--- src/rtl/lorenz_pkg.sv ---
// Shared definitions for the Lorenz chaotic-map cipher blocks: phase codes,
// controller states, default widths and the trajectory engine's FPU constants.
package lorenz_pkg;

    localparam int DEF_ADDR_W = 16;
    localparam int DEF_DATA_W = 16;

    localparam logic [1:0] PH_IDLE = 2'd0;
    localparam logic [1:0] PH_Z    = 2'd1;
    localparam logic [1:0] PH_Y    = 2'd2;
    localparam logic [1:0] PH_X    = 2'd3;

    typedef enum logic [3:0] {
        IDLE,
        K_ISSUE,
        RD_I,
        RD_J,
        CAP_J,
        WR_I,
        WR_J,
        RD,
        WR,
        DONE
    } state_t;

    typedef enum logic [1:0] {
        FPU_ADD,
        FPU_SUB,
        FPU_MUL,
        FPU_NOP
    } fpu_op_t;

    // IEEE-754 single-precision constants used by the trajectory generator
    localparam logic [31:0] LORENZ_SIGMA = 32'h4120_0000;
    localparam logic [31:0] LORENZ_RHO   = 32'h41E0_0000;
    localparam logic [31:0] LORENZ_BETA  = 32'h402A_AAAB;
    localparam logic [31:0] LORENZ_DT    = 32'h3C23_D70A;

endpackage

--- src/rtl/lorenz_decrypt_if.sv ---
// Host, key-RAM and image-RAM signals of the decryptor; master is the
// decryptor side, slave is the host/RAM side.
interface lorenz_decrypt_if
    import lorenz_pkg::*;
#(
    parameter int ADDR_W = DEF_ADDR_W,
    parameter int DATA_W = DEF_DATA_W
);

    logic              start;
    logic              busy;
    logic              done;
    logic [1:0]        phase;
    logic [ADDR_W-1:0] key_addr;
    logic [DATA_W-1:0] kx_q;
    logic [DATA_W-1:0] ky_q;
    logic [DATA_W-1:0] kz_q;
    logic [ADDR_W-1:0] img_addr;
    logic              img_re;
    logic [DATA_W-1:0] img_rdata;
    logic              img_we;
    logic [DATA_W-1:0] img_wdata;

    modport master (
        input  start, kx_q, ky_q, kz_q, img_rdata,
        output busy, done, phase, key_addr, img_addr, img_re, img_we, img_wdata
    );

    modport slave (
        output start, kx_q, ky_q, kz_q, img_rdata,
        input  busy, done, phase, key_addr, img_addr, img_re, img_we, img_wdata
    );

endinterface

--- src/rtl/lorenz_swap_step.sv ---
// Swaps img[idx] and img[key mod N] in five cycles after a one-cycle step
// request; ack marks the final write. Shared by the Z and X unconfusion passes.
module lorenz_swap_step
    import lorenz_pkg::*;
#(
    parameter int ADDR_W = DEF_ADDR_W,
    parameter int DATA_W = DEF_DATA_W
) (
    input  logic              clk,
    input  logic              reset,
    input  logic              step,
    input  logic [ADDR_W-1:0] idx,
    input  logic [DATA_W-1:0] key,
    input  logic [DATA_W-1:0] img_rdata,
    output logic              ack,
    output logic              img_re,
    output logic              img_we,
    output logic [ADDR_W-1:0] img_addr,
    output logic [DATA_W-1:0] img_wdata
);

    state_t            state, state_n;
    logic [ADDR_W-1:0] j;
    logic [DATA_W-1:0] a, b;
    logic              unused_key_hi;

    assign unused_key_hi = ^key;

    always_ff @(posedge clk) begin
        if (reset) begin
            state <= IDLE;
            j     <= '0;
            a     <= '0;
            b     <= '0;
        end else begin
            state <= state_n;
            if (state == RD_I)  j <= key[ADDR_W-1:0];
            if (state == RD_J)  a <= img_rdata;
            if (state == CAP_J) b <= img_rdata;
        end
    end

    always_comb begin
        state_n   = state;
        ack       = 1'b0;
        img_re    = 1'b0;
        img_we    = 1'b0;
        img_addr  = idx;
        img_wdata = b;
        case (state)
            IDLE:  if (step) state_n = RD_I;
            RD_I:  begin img_re = 1'b1; img_addr = idx; state_n = RD_J; end
            RD_J:  begin img_re = 1'b1; img_addr = j; state_n = CAP_J; end
            CAP_J: state_n = WR_I;
            WR_I:  begin img_we = 1'b1; img_addr = idx; img_wdata = b; state_n = WR_J; end
            WR_J:  begin
                img_we    = 1'b1;
                img_addr  = j;
                img_wdata = a;
                ack       = 1'b1;
                state_n   = IDLE;
            end
            default: state_n = IDLE;
        endcase
    end

endmodule

--- src/rtl/lorenz_decrypt.sv ---
// In-place decryptor: unconfuse with z (descending), undo XOR diffusion
// with y (ascending), then unconfuse with x (descending).
module lorenz_decrypt
    import lorenz_pkg::*;
#(
    parameter int ADDR_W = DEF_ADDR_W,
    parameter int DATA_W = DEF_DATA_W
) (
    input logic              clk,
    input logic              reset,
    lorenz_decrypt_if.master bus
);

    localparam int              N    = 1 << ADDR_W;
    localparam logic [ADDR_W:0] LAST = (ADDR_W+1)'(N - 1);

    state_t            state, state_n;
    logic [1:0]        phase_q, phase_n;
    logic [ADDR_W:0]   idx, idx_n;
    logic [DATA_W-1:0] kyv;
    logic [ADDR_W-1:0] addr_hold, addr_out;
    logic [DATA_W-1:0] wdata_hold, wdata_out;
    logic              re_out, we_out;

    logic              step, swap_ack, swap_re, swap_we;
    logic [ADDR_W-1:0] swap_addr;
    logic [DATA_W-1:0] swap_wdata, swap_key;

    assign swap_key = (phase_q == PH_X) ? bus.kx_q : bus.kz_q;

    lorenz_swap_step #(.ADDR_W(ADDR_W), .DATA_W(DATA_W)) u_swap (
        .clk       (clk),
        .reset     (reset),
        .step      (step),
        .idx       (idx[ADDR_W-1:0]),
        .key       (swap_key),
        .img_rdata (bus.img_rdata),
        .ack       (swap_ack),
        .img_re    (swap_re),
        .img_we    (swap_we),
        .img_addr  (swap_addr),
        .img_wdata (swap_wdata)
    );

    always_ff @(posedge clk) begin
        if (reset) begin
            state      <= IDLE;
            phase_q    <= PH_IDLE;
            idx        <= '0;
            kyv        <= '0;
            addr_hold  <= '0;
            wdata_hold <= '0;
        end else begin
            state      <= state_n;
            phase_q    <= phase_n;
            idx        <= idx_n;
            addr_hold  <= addr_out;
            wdata_hold <= wdata_out;
            if (state == RD) kyv <= bus.ky_q;
        end
    end

    // During a swap the top parks in RD_I while the sub-module walks RD_I..WR_J
    always_comb begin
        state_n = state;
        phase_n = phase_q;
        idx_n   = idx;
        step    = 1'b0;
        case (state)
            IDLE: begin
                if (bus.start) begin
                    state_n = K_ISSUE;
                    phase_n = PH_Z;
                    idx_n   = LAST;
                end
            end
            K_ISSUE: begin
                if (phase_q == PH_Y) begin
                    state_n = RD;
                end else begin
                    step    = 1'b1;
                    state_n = RD_I;
                end
            end
            RD_I: begin
                if (swap_ack) begin
                    state_n = K_ISSUE;
                    if (idx != '0) begin
                        idx_n = idx - 1'b1;
                    end else if (phase_q == PH_Z) begin
                        phase_n = PH_Y;
                        idx_n   = '0;
                    end else begin
                        phase_n = PH_IDLE;
                        state_n = DONE;
                    end
                end
            end
            RD: state_n = WR;
            WR: begin
                state_n = K_ISSUE;
                if (idx == LAST) begin
                    phase_n = PH_X;
                    idx_n   = LAST;
                end else begin
                    idx_n = idx + 1'b1;
                end
            end
            DONE:    state_n = IDLE;
            default: state_n = IDLE;
        endcase
    end

    // Address and write data hold their last driven values when idle
    always_comb begin
        re_out    = swap_re;
        we_out    = swap_we;
        addr_out  = addr_hold;
        wdata_out = wdata_hold;
        if (swap_re || swap_we) addr_out = swap_addr;
        if (swap_we) wdata_out = swap_wdata;
        if (state == RD) begin
            re_out   = 1'b1;
            addr_out = idx[ADDR_W-1:0];
        end
        if (state == WR) begin
            we_out    = 1'b1;
            addr_out  = idx[ADDR_W-1:0];
            wdata_out = bus.img_rdata ^ kyv;
        end
    end

    assign bus.busy      = (state != IDLE) && (state != DONE);
    assign bus.done      = (state == DONE);
    assign bus.phase     = phase_q;
    assign bus.key_addr  = idx[ADDR_W-1:0];
    assign bus.img_re    = re_out;
    assign bus.img_we    = we_out;
    assign bus.img_addr  = addr_out;
    assign bus.img_wdata = wdata_out;

endmodule
--- src/flat_wrapper.sv ---
// flat-port wrapper written by rule: the top's interface ports become plain ports
module lorenz_decrypt_flat import lorenz_pkg::*;
#(
    parameter int ADDR_W = DEF_ADDR_W,
    parameter int DATA_W = DEF_DATA_W
)
  (clk, reset, bus_start, bus_kx_q, bus_ky_q, bus_kz_q, bus_img_rdata, bus_busy, bus_done, bus_phase, bus_key_addr, bus_img_addr, bus_img_re, bus_img_we, bus_img_wdata);
  lorenz_decrypt_if #(.ADDR_W(ADDR_W), .DATA_W(DATA_W)) bus_i ();
  input logic clk;
  input logic reset;
  input wire logic [$bits(bus_i.start)-1:0] bus_start;
  input wire logic [$bits(bus_i.kx_q)-1:0] bus_kx_q;
  input wire logic [$bits(bus_i.ky_q)-1:0] bus_ky_q;
  input wire logic [$bits(bus_i.kz_q)-1:0] bus_kz_q;
  input wire logic [$bits(bus_i.img_rdata)-1:0] bus_img_rdata;
  output wire logic [$bits(bus_i.busy)-1:0] bus_busy;
  output wire logic [$bits(bus_i.done)-1:0] bus_done;
  output wire logic [$bits(bus_i.phase)-1:0] bus_phase;
  output wire logic [$bits(bus_i.key_addr)-1:0] bus_key_addr;
  output wire logic [$bits(bus_i.img_addr)-1:0] bus_img_addr;
  output wire logic [$bits(bus_i.img_re)-1:0] bus_img_re;
  output wire logic [$bits(bus_i.img_we)-1:0] bus_img_we;
  output wire logic [$bits(bus_i.img_wdata)-1:0] bus_img_wdata;
  assign bus_i.start = bus_start;
  assign bus_i.kx_q = bus_kx_q;
  assign bus_i.ky_q = bus_ky_q;
  assign bus_i.kz_q = bus_kz_q;
  assign bus_i.img_rdata = bus_img_rdata;
  assign bus_busy = bus_i.busy;
  assign bus_done = bus_i.done;
  assign bus_phase = bus_i.phase;
  assign bus_key_addr = bus_i.key_addr;
  assign bus_img_addr = bus_i.img_addr;
  assign bus_img_re = bus_i.img_re;
  assign bus_img_we = bus_i.img_we;
  assign bus_img_wdata = bus_i.img_wdata;
  lorenz_decrypt #(.ADDR_W(ADDR_W), .DATA_W(DATA_W)) u_core (.clk(clk), .reset(reset), .bus(bus_i));
endmodule
--- config.mk ---
export PLATFORM = ihp-sg13g2
export DESIGN_NAME = lorenz_decrypt_flat
export DESIGN_NICKNAME = d
export VERILOG_FILES = /design/src/rtl/lorenz_pkg.sv /design/src/rtl/lorenz_decrypt_if.sv /design/src/rtl/lorenz_swap_step.sv /design/src/rtl/lorenz_decrypt.sv /design/src/flat_wrapper.sv
export SDC_FILE = /design/constraint.sdc
export NUM_CORES = 1
export LEC_CHECK = 0
export ABC_CLOCK_PERIOD_IN_PS = 1600
export BUFFER_PORTS_ARGS = -buffer_cell sg13g2_buf_2
export CORE_MARGIN = 24
export CORE_UTILIZATION = 53
export CTS_CLUSTER_SIZE = 4
export DETAILED_ROUTE_END_ITERATION = 10
export PLACE_DENSITY = 0.79
export SYNTH_ARGS = -nofsm -noshare
export SYNTH_HDL_FRONTEND = slang
export SYNTH_SLANG_ARGS = --single-unit
export TNS_END_PERCENT = 100
--- constraint.sdc ---
create_clock -name clk -period 1.6 [get_ports clk]
set_clock_uncertainty 0.2 [all_clocks]
set_input_delay 0.24 -clock clk [delete_from_list [all_inputs] [get_ports clk]]
set_output_delay 0.24 -clock clk [all_outputs]
set_load 0.03 [all_outputs]
# [After elaboration in Yosys (flattened, before gate mapping)]
# Index checks and enable logic that the tools add are counted.
[totals] word_cells=82 register_bits=123 output_inout_bits=54 inputBits=67
[classes] muxes=35 bitwise=1 eq_ne=21 n_addsub=2 reduce_logical=13
[op_table] op="$mux 16" n=8
[op_table] op="$mux 17" n=5
[op_table] op="$pmux 17 s3" n=1
[op_table] op="$pmux 4 s5" n=2
[op_table] op="$mux 4" n=5
[op_table] op="$add 17x1->17 const B" n=1
[op_table] op="$eq 17x16->1 const B" n=1
[op_table] op="$reduce_bool 17->1" n=1
[op_table] op="$sub 17x1->17 const B" n=1
[op_table] op="$eq 4x3->1 const B" n=4
[op_table] op="$xor 16x16->16" n=1
[op_table] op="$eq 4x2->1 const B" n=3
[op_table] op="$mux 2" n=5
[op_table] op="$eq 4x4->1 const B" n=2
[op_table] op="$logic_not 4->1" n=2
[op_table] op="$mux 1" n=7
[op_table] op="$ne 2x1->1 const B" n=3
[op_table] op="$pmux 2 s3" n=1
[op_table] op="$reduce_or 2->1" n=3
[op_table] op="$reduce_and 5->1" n=1
[op_table] op="$eq 2x2->1 const B" n=2
[op_table] op="$eq 4x1->1 const B" n=1
[op_table] op="$ne 2x2->1 const B" n=2
[op_table] op="$ne 4x4->1 const B" n=1
[op_table] op="other kinds (9)" n=9

# [Depth between registers and ports, before layout]
# Gate-level depths: netlist of the first run.
[depth] ltp_word=7 mapped_depth=10

# [Modules after synthesis]
# From an unflattened synthesis of the first run, not the netlist that was laid out.
[hier_totals] cells_unflattened=858 hier_area_um2=13522.6
[by_module_without_submodules] module="lorenz_decrypt" cells_per_inst=582 instances=1 area_per_inst_um2=8505.8
[by_module_without_submodules] module="lorenz_swap_step" cells_per_inst=276 instances=1 area_per_inst_um2=5016.8

# [Worst setup path before layout of the first run]
# Ideal clock, no wire load.
[synth_path] path_kind="register to register" from="reg u_core.u_swap.state[0]" to="reg u_core.wdata_hold[14]" slack_ns=-0.043 n_path_buf=4 stages_incl_launch_ff=11 arrival_time_ns=1.324 period_less_slack_ns=1.643 path_cell_list="dfrbpq_1 -> buf_2 -> nand3b_1 -> buf_1 -> buf_4 -> buf_2 -> mux2_1 -> mux2_1 -> nand2_1 -> o21ai_1 -> and2_1"
[synth_between] elab_chain_cells=5 word_cells_on_any_way=7 cone_classes="eq/ne: 2; mux: 4; reduce/logical: 1"
[synth_lines] item="from (decl)" line="lorenz_swap_step.sv:22" text="state_t state, state_n;"
[synth_lines] item="from (signal assigned)" line="lorenz_swap_step.sv:36" text="state <= state_n;"
[synth_lines] item="$eq 4x3->1" line="lorenz_swap_step.sv:50" text="case (state)"
[synth_lines] item="$reduce_or 2->1 (no source line)"
[synth_lines] item="$mux 1" line="lorenz_swap_step.sv:50"
[synth_lines] item="$mux 16 *" line="lorenz_decrypt.sv:121" text="if (swap_we) wdata_out = swap_wdata;"
[synth_lines] item="$mux 16 *" line="lorenz_decrypt.sv:126" text="if (state == WR) begin"
[synth_lines] item="named net bus_img_wdata[14]" line="flat_wrapper.sv:23" text="output wire logic [$bits(bus_i.img_wdata)-1:0] bus_img_wdata;"
[synth_lines] item="to (signal assigned)" line="lorenz_decrypt.sv:58" text="wdata_hold <= wdata_out;"
[synth_lines] item="to (decl)" line="lorenz_decrypt.sv:22" text="logic [DATA_W-1:0] wdata_hold, wdata_out;"
# Mark *: on every way through the listed nets, which the timed path passes. The rest lies on a longest branch.
# A chain may end at the register's enable or synchronous reset.

# [Final worst setup path of the first run]
[layout_path] from="reg u_core.u_swap.state[0]" to="out bus_img_addr[10]"
[layout_between] elab_chain_cells=7 word_cells_on_any_way=14 cone_classes="eq/ne: 4; mux: 6; reduce/logical: 4"
[layout_lines] item="$eq 4x2->1 or $eq 4x3->1 (tied branches)" line="lorenz_swap_step.sv:50"
[layout_lines] item="$reduce_or 2->1 (no source line)"
[layout_lines] item="$mux 1" line="lorenz_swap_step.sv:50"
[layout_lines] item="$logic_or 1x1->1" line="lorenz_decrypt.sv:120" text="if (swap_re || swap_we) addr_out = swap_addr;"
[layout_lines] item="$mux 16 *" line="lorenz_decrypt.sv:120"
[layout_lines] item="$mux 16 *" line="lorenz_decrypt.sv:122" text="if (state == RD) begin"
[layout_lines] item="$mux 16 *" line="lorenz_decrypt.sv:126"
[layout_lines] item="to (decl)" line="flat_wrapper.sv:20" text="output wire logic [$bits(bus_i.img_addr)-1:0] bus_img_addr;"
# Every way passes the cells marked *; elsewhere a longest branch is shown, timed or not.

==> flow_metrics.py, run 1 <==
metrics = {
    "critical_path": {
        "crit_chain": "buf_8 > xor2_1 > buf_4 > buf_8 > a22oi_1 > inv_1 > a22oi_1 > o21ai_1 > buf_2",
        "cpPeakStageDelay_ns": 0.20,
        "path_buf_inv": 5,
        "r2r_cells": 16,
        "critPathTopFamily": "buffers and inverters",
        "critPathMaxFanout": 6,
        "worstSetupEndpointType": "output pin",
        "crit_slowest_cell": "dfrbpq_2",
        "start_kind": "register",
        "crit_required_ns": 1.16,
        "worstReg2RegEnd": "u_core.addr_hold[14]",
        "r2r_setup_slack_ns": -0.32,
        "regToRegStartpoint": "u_core.u_swap.state[0]",
        "arrival_ns": 1.55,
        "crit_type": "reg -> out",
    },
    "logic_synthesis": {
        "yosys.area.top_type": "dfrbpq_1",
        "yosysWarnings": 1,
        "ys_ff_latch": 122,
        "synth.yosys.seq_area_share_pct": 44.59,
        "synth_flop_cell": "dfrbpq_1",
        "synth.most_common_cell": "nand2_1",
        "ys_top_cells_by_count": "149 x nand2_1, 122 x dfrbpq_1, 72 x a21oi_1",
        "synth_top_area_share_pct": 44.59,
        "synth_area_leaders": "dfrbpq_1 45%, nand2_1 8.1%, mux2_1 7.4%, a21oi_1 4.9%, o21ai_1 4.2%",
        "avgSynthCellArea_um2": 15.13,
        "synth_area_um2": 13400,
        "synth_cell_types": 37,
        "syn_inst": 886,
    },
    "sta": {
        "timing.fmax_mhz": 503.0,
        "finalCritPeriodShare_pct": 124.3,
        "layout_setup_ws_ns": -0.3882,
        "setup_viol": 36,
        "hold_violations": 0,
        "hold_ws_ns": 0.09524,
        "tns_ns": -10.79,
        "tightestPinTransition_ns": 0.2865,
        "drv_fanout": 1,
        "slew_headroom_pct": 88.58,
        "fin_crit_ns": 1.988,
        "rsz0062_at_grt": "yes",
        "drv_slew": 0,
    },
    "route": {
        "drc": 0,
        "drt_iter0_markers": 486,
        "drtAntennaViolNets": 0,
        "wl_um": 35750,
        "wl_per_cell_um": 25.57,
        "routed_via_density": 5.744,
        "vias": 8030,
        "first_pass_iters": 4,
    },
    "clock_tree": {
        "clk_path_buf_depth": 3,
        "cts-root-buf": "buf_8",
        "cts_inserted_buffers": 49,
        "worstSkewPairLatency_ns": 0.38,
        "clk_pin_slew_ns": 0.02,
        "cts_tree": "done",
        "htree_levels": 5,
        "cts.sink_count": 122,
    },
    "layout": {
        "nets": 1461,
        "utilization_pct": 81.42,
        "n_antenna_cell": 0,
        "fin_area_um2": 20050,
        "syn_to_final_growth_pct": 49.57,
        "drive_gt1_share_pct": 25.46,
    },
    "global_routing": {
        "grt.metal2_usage_pct": 28.46,
        "antenna_found_initial": 0,
        "grt_max_degree": 17,
        "grt_pass1_wl_um": 53420,
        "overflow": 0,
        "grt.total_usage_pct": 10.79,
        "grt_pass1_vias": 7885,
        "metal3_usage_pct": 15.70,
        "grt.busiest_layer": "Metal2",
        "metal4_usage_pct": 0.4753,
    },
    "pwr": {
        "clkPwrFrac_pct": 44.1,
        "p_sw_uw": 1785,
        "combPwrFrac_pct": 10.2,
        "power_frac_seq_pct": 45.8,
        "irDropWorstVdd_uv": 12910,
        "p_sw_share_pct": 18.84,
        "power.leakage_uw": 0.4834,
        "p_per_area_nw_per_um2": 472.7,
        "p_int_uw": 7691,
    },
    "die": {
        "tap_cells": 0,
        "initial_core_util_pct": 54.44,
        "fp.dieW_um": 207.0,
        "core_um2": 24620,
        "io-pin-count": 121,
        "die_y_um": 207.0,
        "rows": 41,
        "dieArea_um2": 42860,
    },
    "hold_path": {
        "min_to": "u_core.u_swap.a[4]",
        "min_delay_path_depth": 2,
        "hold_class": "reg -> reg",
        "hp-start": "u_core.u_swap.a[4]",
    },
    "place": {
        "gp_congestion": 0.5304,
        "dp_hpwl_um": 23170,
        "io_buffers": 120,
        "placed_area_um2": 15680,
    },
    "job": {
        "maxCapViolCount": 0,
    },
    "outcome": {
        "violations": "fanout limit, setup timing",
        "status": "finished, violations left",
    },
}
## routing by layer
layer,part of all wire [%],up-vias,routed length (um)
Metal5,0.025,-,9
Metal4,5.9,2,2099
Metal3,40,317,14370
Metal2,54,3721,19270
Metal1,-,3990,-
## registers in the layout (all words and copies together) (netlist names)
register,cells
u_core.u_swap.b,16
u_core.idx,17
u_core.u_swap.j,16
u_core.state,4
u_core.u_swap.a,16
u_core.u_swap.state,3
u_core.addr_hold,16
u_core.kyv,16
u_core.bus.phase,2
u_core.wdata_hold,16
## power groups by stage
stage	Clock [uW]	Combinational [uW]	Sequential, uW
global route	4350	1040	4340
global placement	0	695	4350
floorplan	0	499	4320
detailed placement	0	703	4350
finish	4180	964	4340
CTS	4180	872	4330
## repair_timing
action,CTS,global route
endpoints found under the setup margin,35,72
pin swaps,50,54
endpoints found under the hold margin,68,0
resized for setup,73,118
hold buffers,66,0
setup buffers,84,55
## cells by family (layout without fill, tap and decap cells)
kind of cell           after synthesis  count (layout)  synth area share, %
buffers and inverters              123             514                7.757
multiplexers                        55              55                7.445
AND/OR/NAND/NOR                    378             378                24.23
AO/OA/AOI/OAI                      185             185                13.54
other                                1             122              0.05415
XOR/XNOR                            22              22                2.382
flip-flops                         122             122                44.59
## layout by cell type (no fill, tap or decap), drive strengths merged, types with 20 or more instances in the layout
| master | n |
|---|---|
| tiehi | 122 |
| xnor2 | 20 |
| and2 | 38 |
| nor3 | 36 |
| o21ai | 62 |
| dlygate4sd3 | 66 |
| a21oi | 75 |
| mux2 | 55 |
| dfrbpq | 122 |
| nor2b | 25 |
| nor2 | 61 |
| buf | 414 |
| a22oi | 38 |
| inv | 34 |
| nand2 | 151 |
## worst max path at each step
stage	start	to	cells past startpoint
finish	u_core.u_swap.state[0]	bus_img_addr[10]	9
global route	u_core.u_swap.state[0]	bus_img_addr[7]	9
CTS	u_core.u_swap.state[0]	bus_img_wdata[9]	8
detailed placement	u_core.idx[7]	u_core.idx[12]	7
global placement	u_core.state[1]	bus_img_addr[1]	7
floorplan	u_core.state[1]	u_core.addr_hold[10]	9
## through the flow
| step | instances | power (uW) | worst slack [ns] |
|---|---|---|---|
| 6_report | 1398 | 9477 | -0.3882 |
| 5_1_grt | 1398 | 9731 | -0.5104 |
| 4_1_cts | 1375 | 9379 | -0.2826 |
| 3_5_place_dp | 1174 | 5056 | 0.009471 |
| 3_3_place_gp | 1174 | 5043 | 0.01145 |
| 2_1_floorplan | 1007 | 4822 | 0.004430 |
## layout make-up
cell class / instances / area (um2)
fillers: 873 / 4574
multi-input cells: 640 / 6668
clock inverters: 6 / 32.66
flip-flops and latches: 122 / 6006
clock buffers: 49 / 1504
tie cells: 122 / 885.4
repair buffers: 431 / 4799
inverters: 28 / 154.2
## tightest hold or removal path: stages, from the launching register on
cell and delay (ns):
dfrbpq_1 0.17, nand2_1 0.04, a21oi_1 0.05
Note: power is estimated with default switching activity, not from simulation.
==> inputs of run 2 (changes only) <==
--- a/config.mk
+++ b/config.mk
@@ -6,7 +6,7 @@
 export NUM_CORES = 1
 export LEC_CHECK = 0
 export ABC_CLOCK_PERIOD_IN_PS = 1600
-export BUFFER_PORTS_ARGS = -buffer_cell sg13g2_buf_2
+export BUFFER_PORTS_ARGS = -buffer_cell sg13g2_buf_1
 export CORE_MARGIN = 24
 export CORE_UTILIZATION = 53
 export CTS_CLUSTER_SIZE = 4
==> run 2 against run 1 <==
  * The run still ends with fanout limit, setup timing unresolved
  * Non-clock buffer count is 6 higher
  * Sequential cell count unchanged
  * Design area decreased by 1.3%
  * Clock power about the same
  * Via count up 1.3%
  * Power down 0.22%
  * Final cell count grew 0.43%
  * Sequential share of layout area grew 0.40 points
==> flow_metrics.py, run 2 (synthesis gave the netlist of run 1 again) <==
metrics = {
    "sta": {
        "tns_ns": -11.87,
        "setup_viol": 41,
        "rsz0062_at_grt": "yes",
        "drv_slew": 0,
        "tightestPinTransition_ns": 0.2733,
        "layout_setup_ws_ns": -0.4451,
        "drv_fanout": 1,
        "hold_ws_ns": 0.09576,
        "slew_headroom_pct": 89.10,
        "fin_crit_ns": 2.045,
        "finalCritPeriodShare_pct": 127.8,
        "timing.fmax_mhz": 489.0,
        "hold_violations": 0,
    },
    "die": {
        "die_y_um": 207.0,
        "fp.dieW_um": 207.0,
        "tap_cells": 0,
        "core_um2": 24620,
        "io-pin-count": 121,
        "rows": 41,
        "dieArea_um2": 42860,
        "initial_core_util_pct": 54.44,
    },
    "layout": {
        "regMostFlops": "u_core.idx",
        "syn_to_final_growth_pct": 47.63,
        "fillerInstances": 931,
        "layout_commonest_cell": "buf_1",
        "utilization_pct": 80.37,
        "n_antenna_cell": 0,
        "layout_common_cells": "267 x buf_1, 122 x tiehi, 121 x nand2_1",
        "drive_gt1_share_pct": 16.74,
        "nets": 1467,
        "fin_area_um2": 19790,
        "largest_register_ffs": 17,
    },
    "pwr": {
        "p_per_area_nw_per_um2": 477.8,
        "irDropWorstVdd_uv": 23480,
        "power.leakage_uw": 0.4793,
    },
    "route": {
        "routed_via_density": 5.791,
        "drc": 0,
        "wl_um": 36470,
        "drt_iter0_markers": 508,
        "first_pass_iters": 5,
        "wl_per_cell_um": 25.97,
        "vias": 8131,
        "drtAntennaViolNets": 0,
    },
    "clock_tree": {
        "clk_pin_slew_ns": 0.02,
        "cts_tree": "done",
        "cts.sink_count": 122,
        "cts-root-buf": "buf_8",
        "worstSkewPairLatency_ns": 0.37,
        "htree_levels": 5,
        "cts_inserted_buffers": 49,
        "clk_path_buf_depth": 3,
    },
    "critical_path": {
        "crit_slowest_cell": "dfrbpq_2",
        "r2r_cells": 16,
        "crit_type": "reg -> out",
        "start_kind": "register",
        "worstSetupEndpointType": "output pin",
        "cpMostUsedCell": "a22oi_1",
        "crit_required_ns": 1.16,
        "crit_start": "u_core.u_swap.state[0]",
        "critPathMaxFanout": 8,
        "critPathCapture": "bus_img_addr[7]",
        "regToRegStartpoint": "u_core.u_swap.state[0]",
        "r2r_setup_slack_ns": -0.36,
        "worstReg2RegEnd": "u_core.addr_hold[15]",
        "arrival_ns": 1.61,
        "cpPeakStageDelay_ns": 0.22,
        "crit_chain": "buf_1 > xor2_1 > buf_4 > a22oi_1 > inv_1 > a22oi_1 > o21ai_1 > buf_2",
    },
    "place": {
        "io_buffers": 120,
        "dp_hpwl_um": 23230,
        "placed_area_um2": 15510,
        "dp_slack_ns": -0.07791,
        "gp_congestion": 0.5358,
    },
    "global_routing": {
        "grt_pass1_vias": 7887,
        "grt_max_degree": 17,
        "grt.total_usage_pct": 10.71,
        "overflow": 0,
        "antenna_found_initial": 0,
        "grt_pass1_wl_um": 53190,
    },
    "outcome": {
        "violations": "fanout limit, setup timing",
        "status": "finished, violations left",
    },
    "job": {
        "maxCapViolCount": 0,
    },
    "hold_path": {
        "hold_class": "reg -> reg",
    },
}
## run 2: timing repair
item                                   in CTS  in global routing
endpoints found under the hold margin      64                  1
gates cloned                                0                  0
gates resized for setup                    90                 94
pin swaps                                  24                 41
setup buffers                              71                 73
hold buffers                               64                  2
setup endpoints to repair                  50                 65
## run 2: final cells by class
class / count / area [um2] / area share, %
multi-input combinational: 640 / 6601 / 33.35
sequential: 122 / 6007 / 30.36
tie: 122 / 885.4 / 4.474
clock buffer: 49 / 1504 / 7.601
inverter: 28 / 157.9 / 0.7977
timing repair buffer: 437 / 4601 / 23.25
clock inverter: 6 / 32.66 / 0.1650
## run 2: critical path: cells and delay by family, from the launching register on
kind	cells	cell delay [ns]
flops	1	0.22
buf+inv	4	0.49
compound gates	3	0.36
xor+xnor	1	0.17
## run 2: power by group
group          internal (uW)  switching [uW]
clock network           2970            1230
logic                    407             505
registers               4270            70.6
total                   7650            1810
## run 2: metal layers
layer / vias to the layer above / track usage [%] / routed length (um)
Metal1: 4013 / - / -
Metal2: 3771 / 28.32 / 19730
Metal3: 342 / 15.43 / 14290
Metal4: 5 / 0.5786 / 2408
Metal5: - / 0 / 34
## run 2: stage by stage
step,total power [uW],cells
floorplan,4822,1007
global placement,5013,1175
detailed placement,5028,1175
CTS,9333,1365
global route,9707,1404
finish,9456,1404
## run 2: worst min-delay path by stage
stage	startpoint	endpoint	slack (ns)	cells past startpoint
2_1_floorplan	u_core.u_swap.a[0]	u_core.u_swap.a[0]	0.08	2
5_1_grt	bus_img_rdata[6]	u_core.wdata_hold[6]	0.1	5
4_1_cts	bus_kx_q[11]	u_core.u_swap.j[11]	0.0001	4
6_report	u_core.u_swap.b[3]	u_core.u_swap.b[3]	0.1	2
3_3_place_gp	u_core.u_swap.a[5]	u_core.u_swap.a[5]	0.08	2
3_5_place_dp	u_core.u_swap.b[3]	u_core.u_swap.b[3]	0.09	2
==> inputs of run 3 (changes only) <==
--- a/config.mk
+++ b/config.mk
@@ -5,10 +5,11 @@
 export SDC_FILE = /design/constraint.sdc
 export NUM_CORES = 1
 export LEC_CHECK = 0
+export ABC_AREA = 1
 export ABC_CLOCK_PERIOD_IN_PS = 1600
 export BUFFER_PORTS_ARGS = -buffer_cell sg13g2_buf_1
 export CORE_MARGIN = 24
-export CORE_UTILIZATION = 53
+export CORE_UTILIZATION = 52
 export CTS_CLUSTER_SIZE = 4
 export DETAILED_ROUTE_END_ITERATION = 10
 export PLACE_DENSITY = 0.79
==> run 3 against run 2 <==
  * The flow still finishes with violations (fanout limit, setup timing)
  * Core utilization rose by 5.6 points
  * Global-route usage rose by 2.1 points
  * Die area fell by 3.4%
  * Largest cell class is now registers
  * Clock-buffer cell count did not move
  * Sequential cell count did not move
  * Routed wire length rose by 33%
  * Sequential share of layout area fell by 0.61 points
==> flow_metrics.py, run 3 <==
metrics = {
    "logic_synthesis": {
        "ys_top_cells_by_count": "132 x nand2_1, 122 x dfrbpq_1, 117 x a21oi_1",
        "synth_area_um2": 12570,
        "ys_ff_latch": 122,
        "yosysWarnings": 1,
        "yosys.area.top_type": "dfrbpq_1",
        "synth.yosys.seq_area_share_pct": 47.53,
        "synth_flop_cell": "dfrbpq_1",
        "synth.most_common_cell": "nand2_1",
        "synth_cell_types": 28,
        "syn_inst": 865,
        "synth_area_leaders": "dfrbpq_1 48%, a21oi_1 8.4%, nand2_1 7.6%, o21ai_1 7.6%, inv_1 4.3%",
        "synth_top_area_share_pct": 47.53,
        "avgSynthCellArea_um2": 14.54,
    },
    "job": {
        "maxCapViolCount": 0,
    },
    "sta": {
        "slew_headroom_pct": 85.72,
        "layout_setup_ws_ns": -0.5190,
        "hold_violations": 0,
        "setup_viol": 63,
        "drv_slew": 0,
        "timing.fmax_mhz": 471.9,
        "tightestPinTransition_ns": 0.3581,
        "fin_crit_ns": 2.119,
        "finalCritPeriodShare_pct": 132.4,
        "drv_fanout": 1,
        "rsz0062_at_grt": "yes",
    },
    "route": {
        "wl_per_cell_um": 33.87,
        "drt_iter0_markers": 1315,
        "wl_um": 48570,
        "drc": 0,
        "vias": 9403,
        "first_pass_iters": 5,
        "drtAntennaViolNets": 0,
        "routed_via_density": 6.557,
    },
    "outcome": {
        "status": "finished, violations left",
        "violations": "fanout limit, setup timing",
    },
    "die": {
        "tap_cells": 0,
        "io-pin-count": 121,
        "dieArea_um2": 41410,
        "core_um2": 23440,
        "die_y_um": 203.5,
        "fp.dieW_um": 203.5,
        "initial_core_util_pct": 53.64,
        "rows": 40,
    },
    "clock_tree": {
        "cts_tree": "done",
        "cts-root-buf": "buf_8",
        "htree_levels": 5,
        "clk_pin_slew_ns": 0.03,
        "cts.sink_count": 122,
        "clk_path_buf_depth": 3,
        "cts_inserted_buffers": 49,
        "worstSkewPairLatency_ns": 0.37,
    },
    "critical_path": {
        "arrival_ns": 1.68,
        "critPathMaxFanout": 5,
        "start_kind": "register",
        "worstSetupEndpointType": "output pin",
        "crit_required_ns": 1.16,
        "crit_type": "reg -> out",
    },
    "global_routing": {
        "grt_pass1_wl_um": 60440,
        "grt.total_usage_pct": 12.80,
        "grt_max_degree": 17,
        "grt_pass1_vias": 8287,
        "antenna_found_initial": 0,
        "overflow": 0,
    },
    "hold_path": {
        "hold_class": "reg -> reg",
    },
    "layout": {
        "layout_common_cells": "272 x buf_1, 122 x tiehi, 113 x dfrbpq_1",
        "nets": 1497,
        "fillerInstances": 633,
        "layout_commonest_cell": "buf_1",
        "drive_gt1_share_pct": 23.36,
        "regMostFlops": "u_core.idx",
        "fin_area_um2": 20150,
        "n_antenna_cell": 0,
        "largest_register_ffs": 17,
        "syn_to_final_growth_pct": 60.22,
        "fin_cells": 1434,
    },
    "pwr": {
        "p_per_area_nw_per_um2": 648.1,
        "combPwrFrac_pct": 29.1,
        "power_frac_seq_pct": 37.6,
        "p_sw_share_pct": 28.99,
        "p_int_uw": 9270,
        "irDropWorstVdd_uv": 18080,
        "p_sw_uw": 3785,
        "clkPwrFrac_pct": 33.3,
        "power.leakage_uw": 0.4538,
    },
    "place": {
        "gp_congestion": 0.5296,
        "dp_hpwl_um": 22100,
        "post-place-cells": 1195,
        "io_buffers": 120,
        "placed_area_um2": 15140,
    },
}
run 3: cell types whose count changed in the layout (fill, tap and decap cells not counted), moves of 20 or more:
cell / previous run / this run
o21ai_1: 62 / 105
a22oi_1: 38 / 8
nand2_1: 121 / 69
buf_8: 61 / 98
nand2_2: 30 / 74
a21oi_1: 71 / 104
nor2_2: 2 / 29
inv_1: 33 / 97
and2_1: 37 / 0
mux2_1: 55 / 0
a21oi_2: 4 / 24
run 3: worst max-delay path, stage by stage (launching register included):
cell and delay (ns):
dfrbpq_2 0.20, inv_4 0.04, nor3_2 0.17, buf_2 0.14, nor2_2 0.08, buf_8 0.10
buf_16 0.07, o21ai_1 0.16, nand2_2 0.12, buf_1 0.10, nand2_2 0.04, buf_8 0.09
run 3: area by class of cell:
class / instances / area, um2 / share of cell area [%]
Clock buffer: 49 / 1504 / 7.466
Clock inverter: 6 / 32.66 / 0.1621
Inverter: 105 / 640.5 / 3.179
Multi-Input combinational cell: 566 / 5601 / 27.80
Sequential cell: 122 / 5993 / 29.75
Tie cell: 122 / 885.4 / 4.395
Timing Repair Buffer: 464 / 5489 / 27.24
run 3: what timing repair did:
action,4_1_cts,5_1_grt
endpoints found under the hold margin,71,0
gates resized for setup,164,121
setup buffers,97,62
setup endpoints to repair,54,60
pin swaps,29,68
hold buffers,66,0
run 3: through the flow:
| step | setup TNS [ns] | hold WS [ns] | worst slack (ns) | total power [uW] | utilization (%) |
|---|---|---|---|---|---|
| after floorplan | -5.413 | 0.05317 | -0.3232 | 6769 | - |
| after global placement | -3.568 | 0.07518 | -0.1660 | 7456 | 64.59 |
| after detailed placement | -5.206 | 0.07201 | -0.2366 | 7513 | 64.59 |
| after CTS | -15.30 | 0.005041 | -0.3477 | 12210 | 82.38 |
| after global routing | -28.15 | 0.09051 | -0.6038 | 13410 | 85.94 |
| final | -23.46 | 0.09033 | -0.5190 | 13060 | 85.94 |
run 3: logic make-up after synthesis:
logic type	synth area share, %
AOI/OAI and AO/OA	20.75
xor gates and xnor gates	2.655
buffers and inverters	10.82
DFF	47.53
other	0.05772
and+or+nand+nor	18.18
run 3: path summary, 6_finish.rpt:
kind         cells after the start  slack, ns              end                    from
min reg2reg                      2       0.09   u_core.idx[16]          u_core.idx[16]
max reg2reg                     15      -0.51    u_core.idx[1]           u_core.idx[1]
max                             11      -0.52  bus_img_addr[6]  u_core.u_swap.state[1]
min                              2       0.09   u_core.idx[16]          u_core.idx[16]
run 3: power by group through the flow:
stage | sequential (uW) | clock [uW] | combinational, uW
after detailed placement | 4880 | 0 | 2630
after global placement | 4870 | 0 | 2590
after global routing | 4930 | 4470 | 4020
final | 4910 | 4350 | 3800
after floorplan | 4900 | 0 | 1870
after CTS | 4860 | 4200 | 3140
run 3: per-layer routing:
layer | up-vias | track usage, % | routed length, um | share of wire [%]
Metal1 | 3983 | - | - | -
Metal2 | 4435 | 34.41 | 22790 | 47
Metal3 | 967 | 16.54 | 17450 | 36
Metal4 | 18 | 2.559 | 8281 | 17
Metal5 | - | 0 | 53 | 0.11
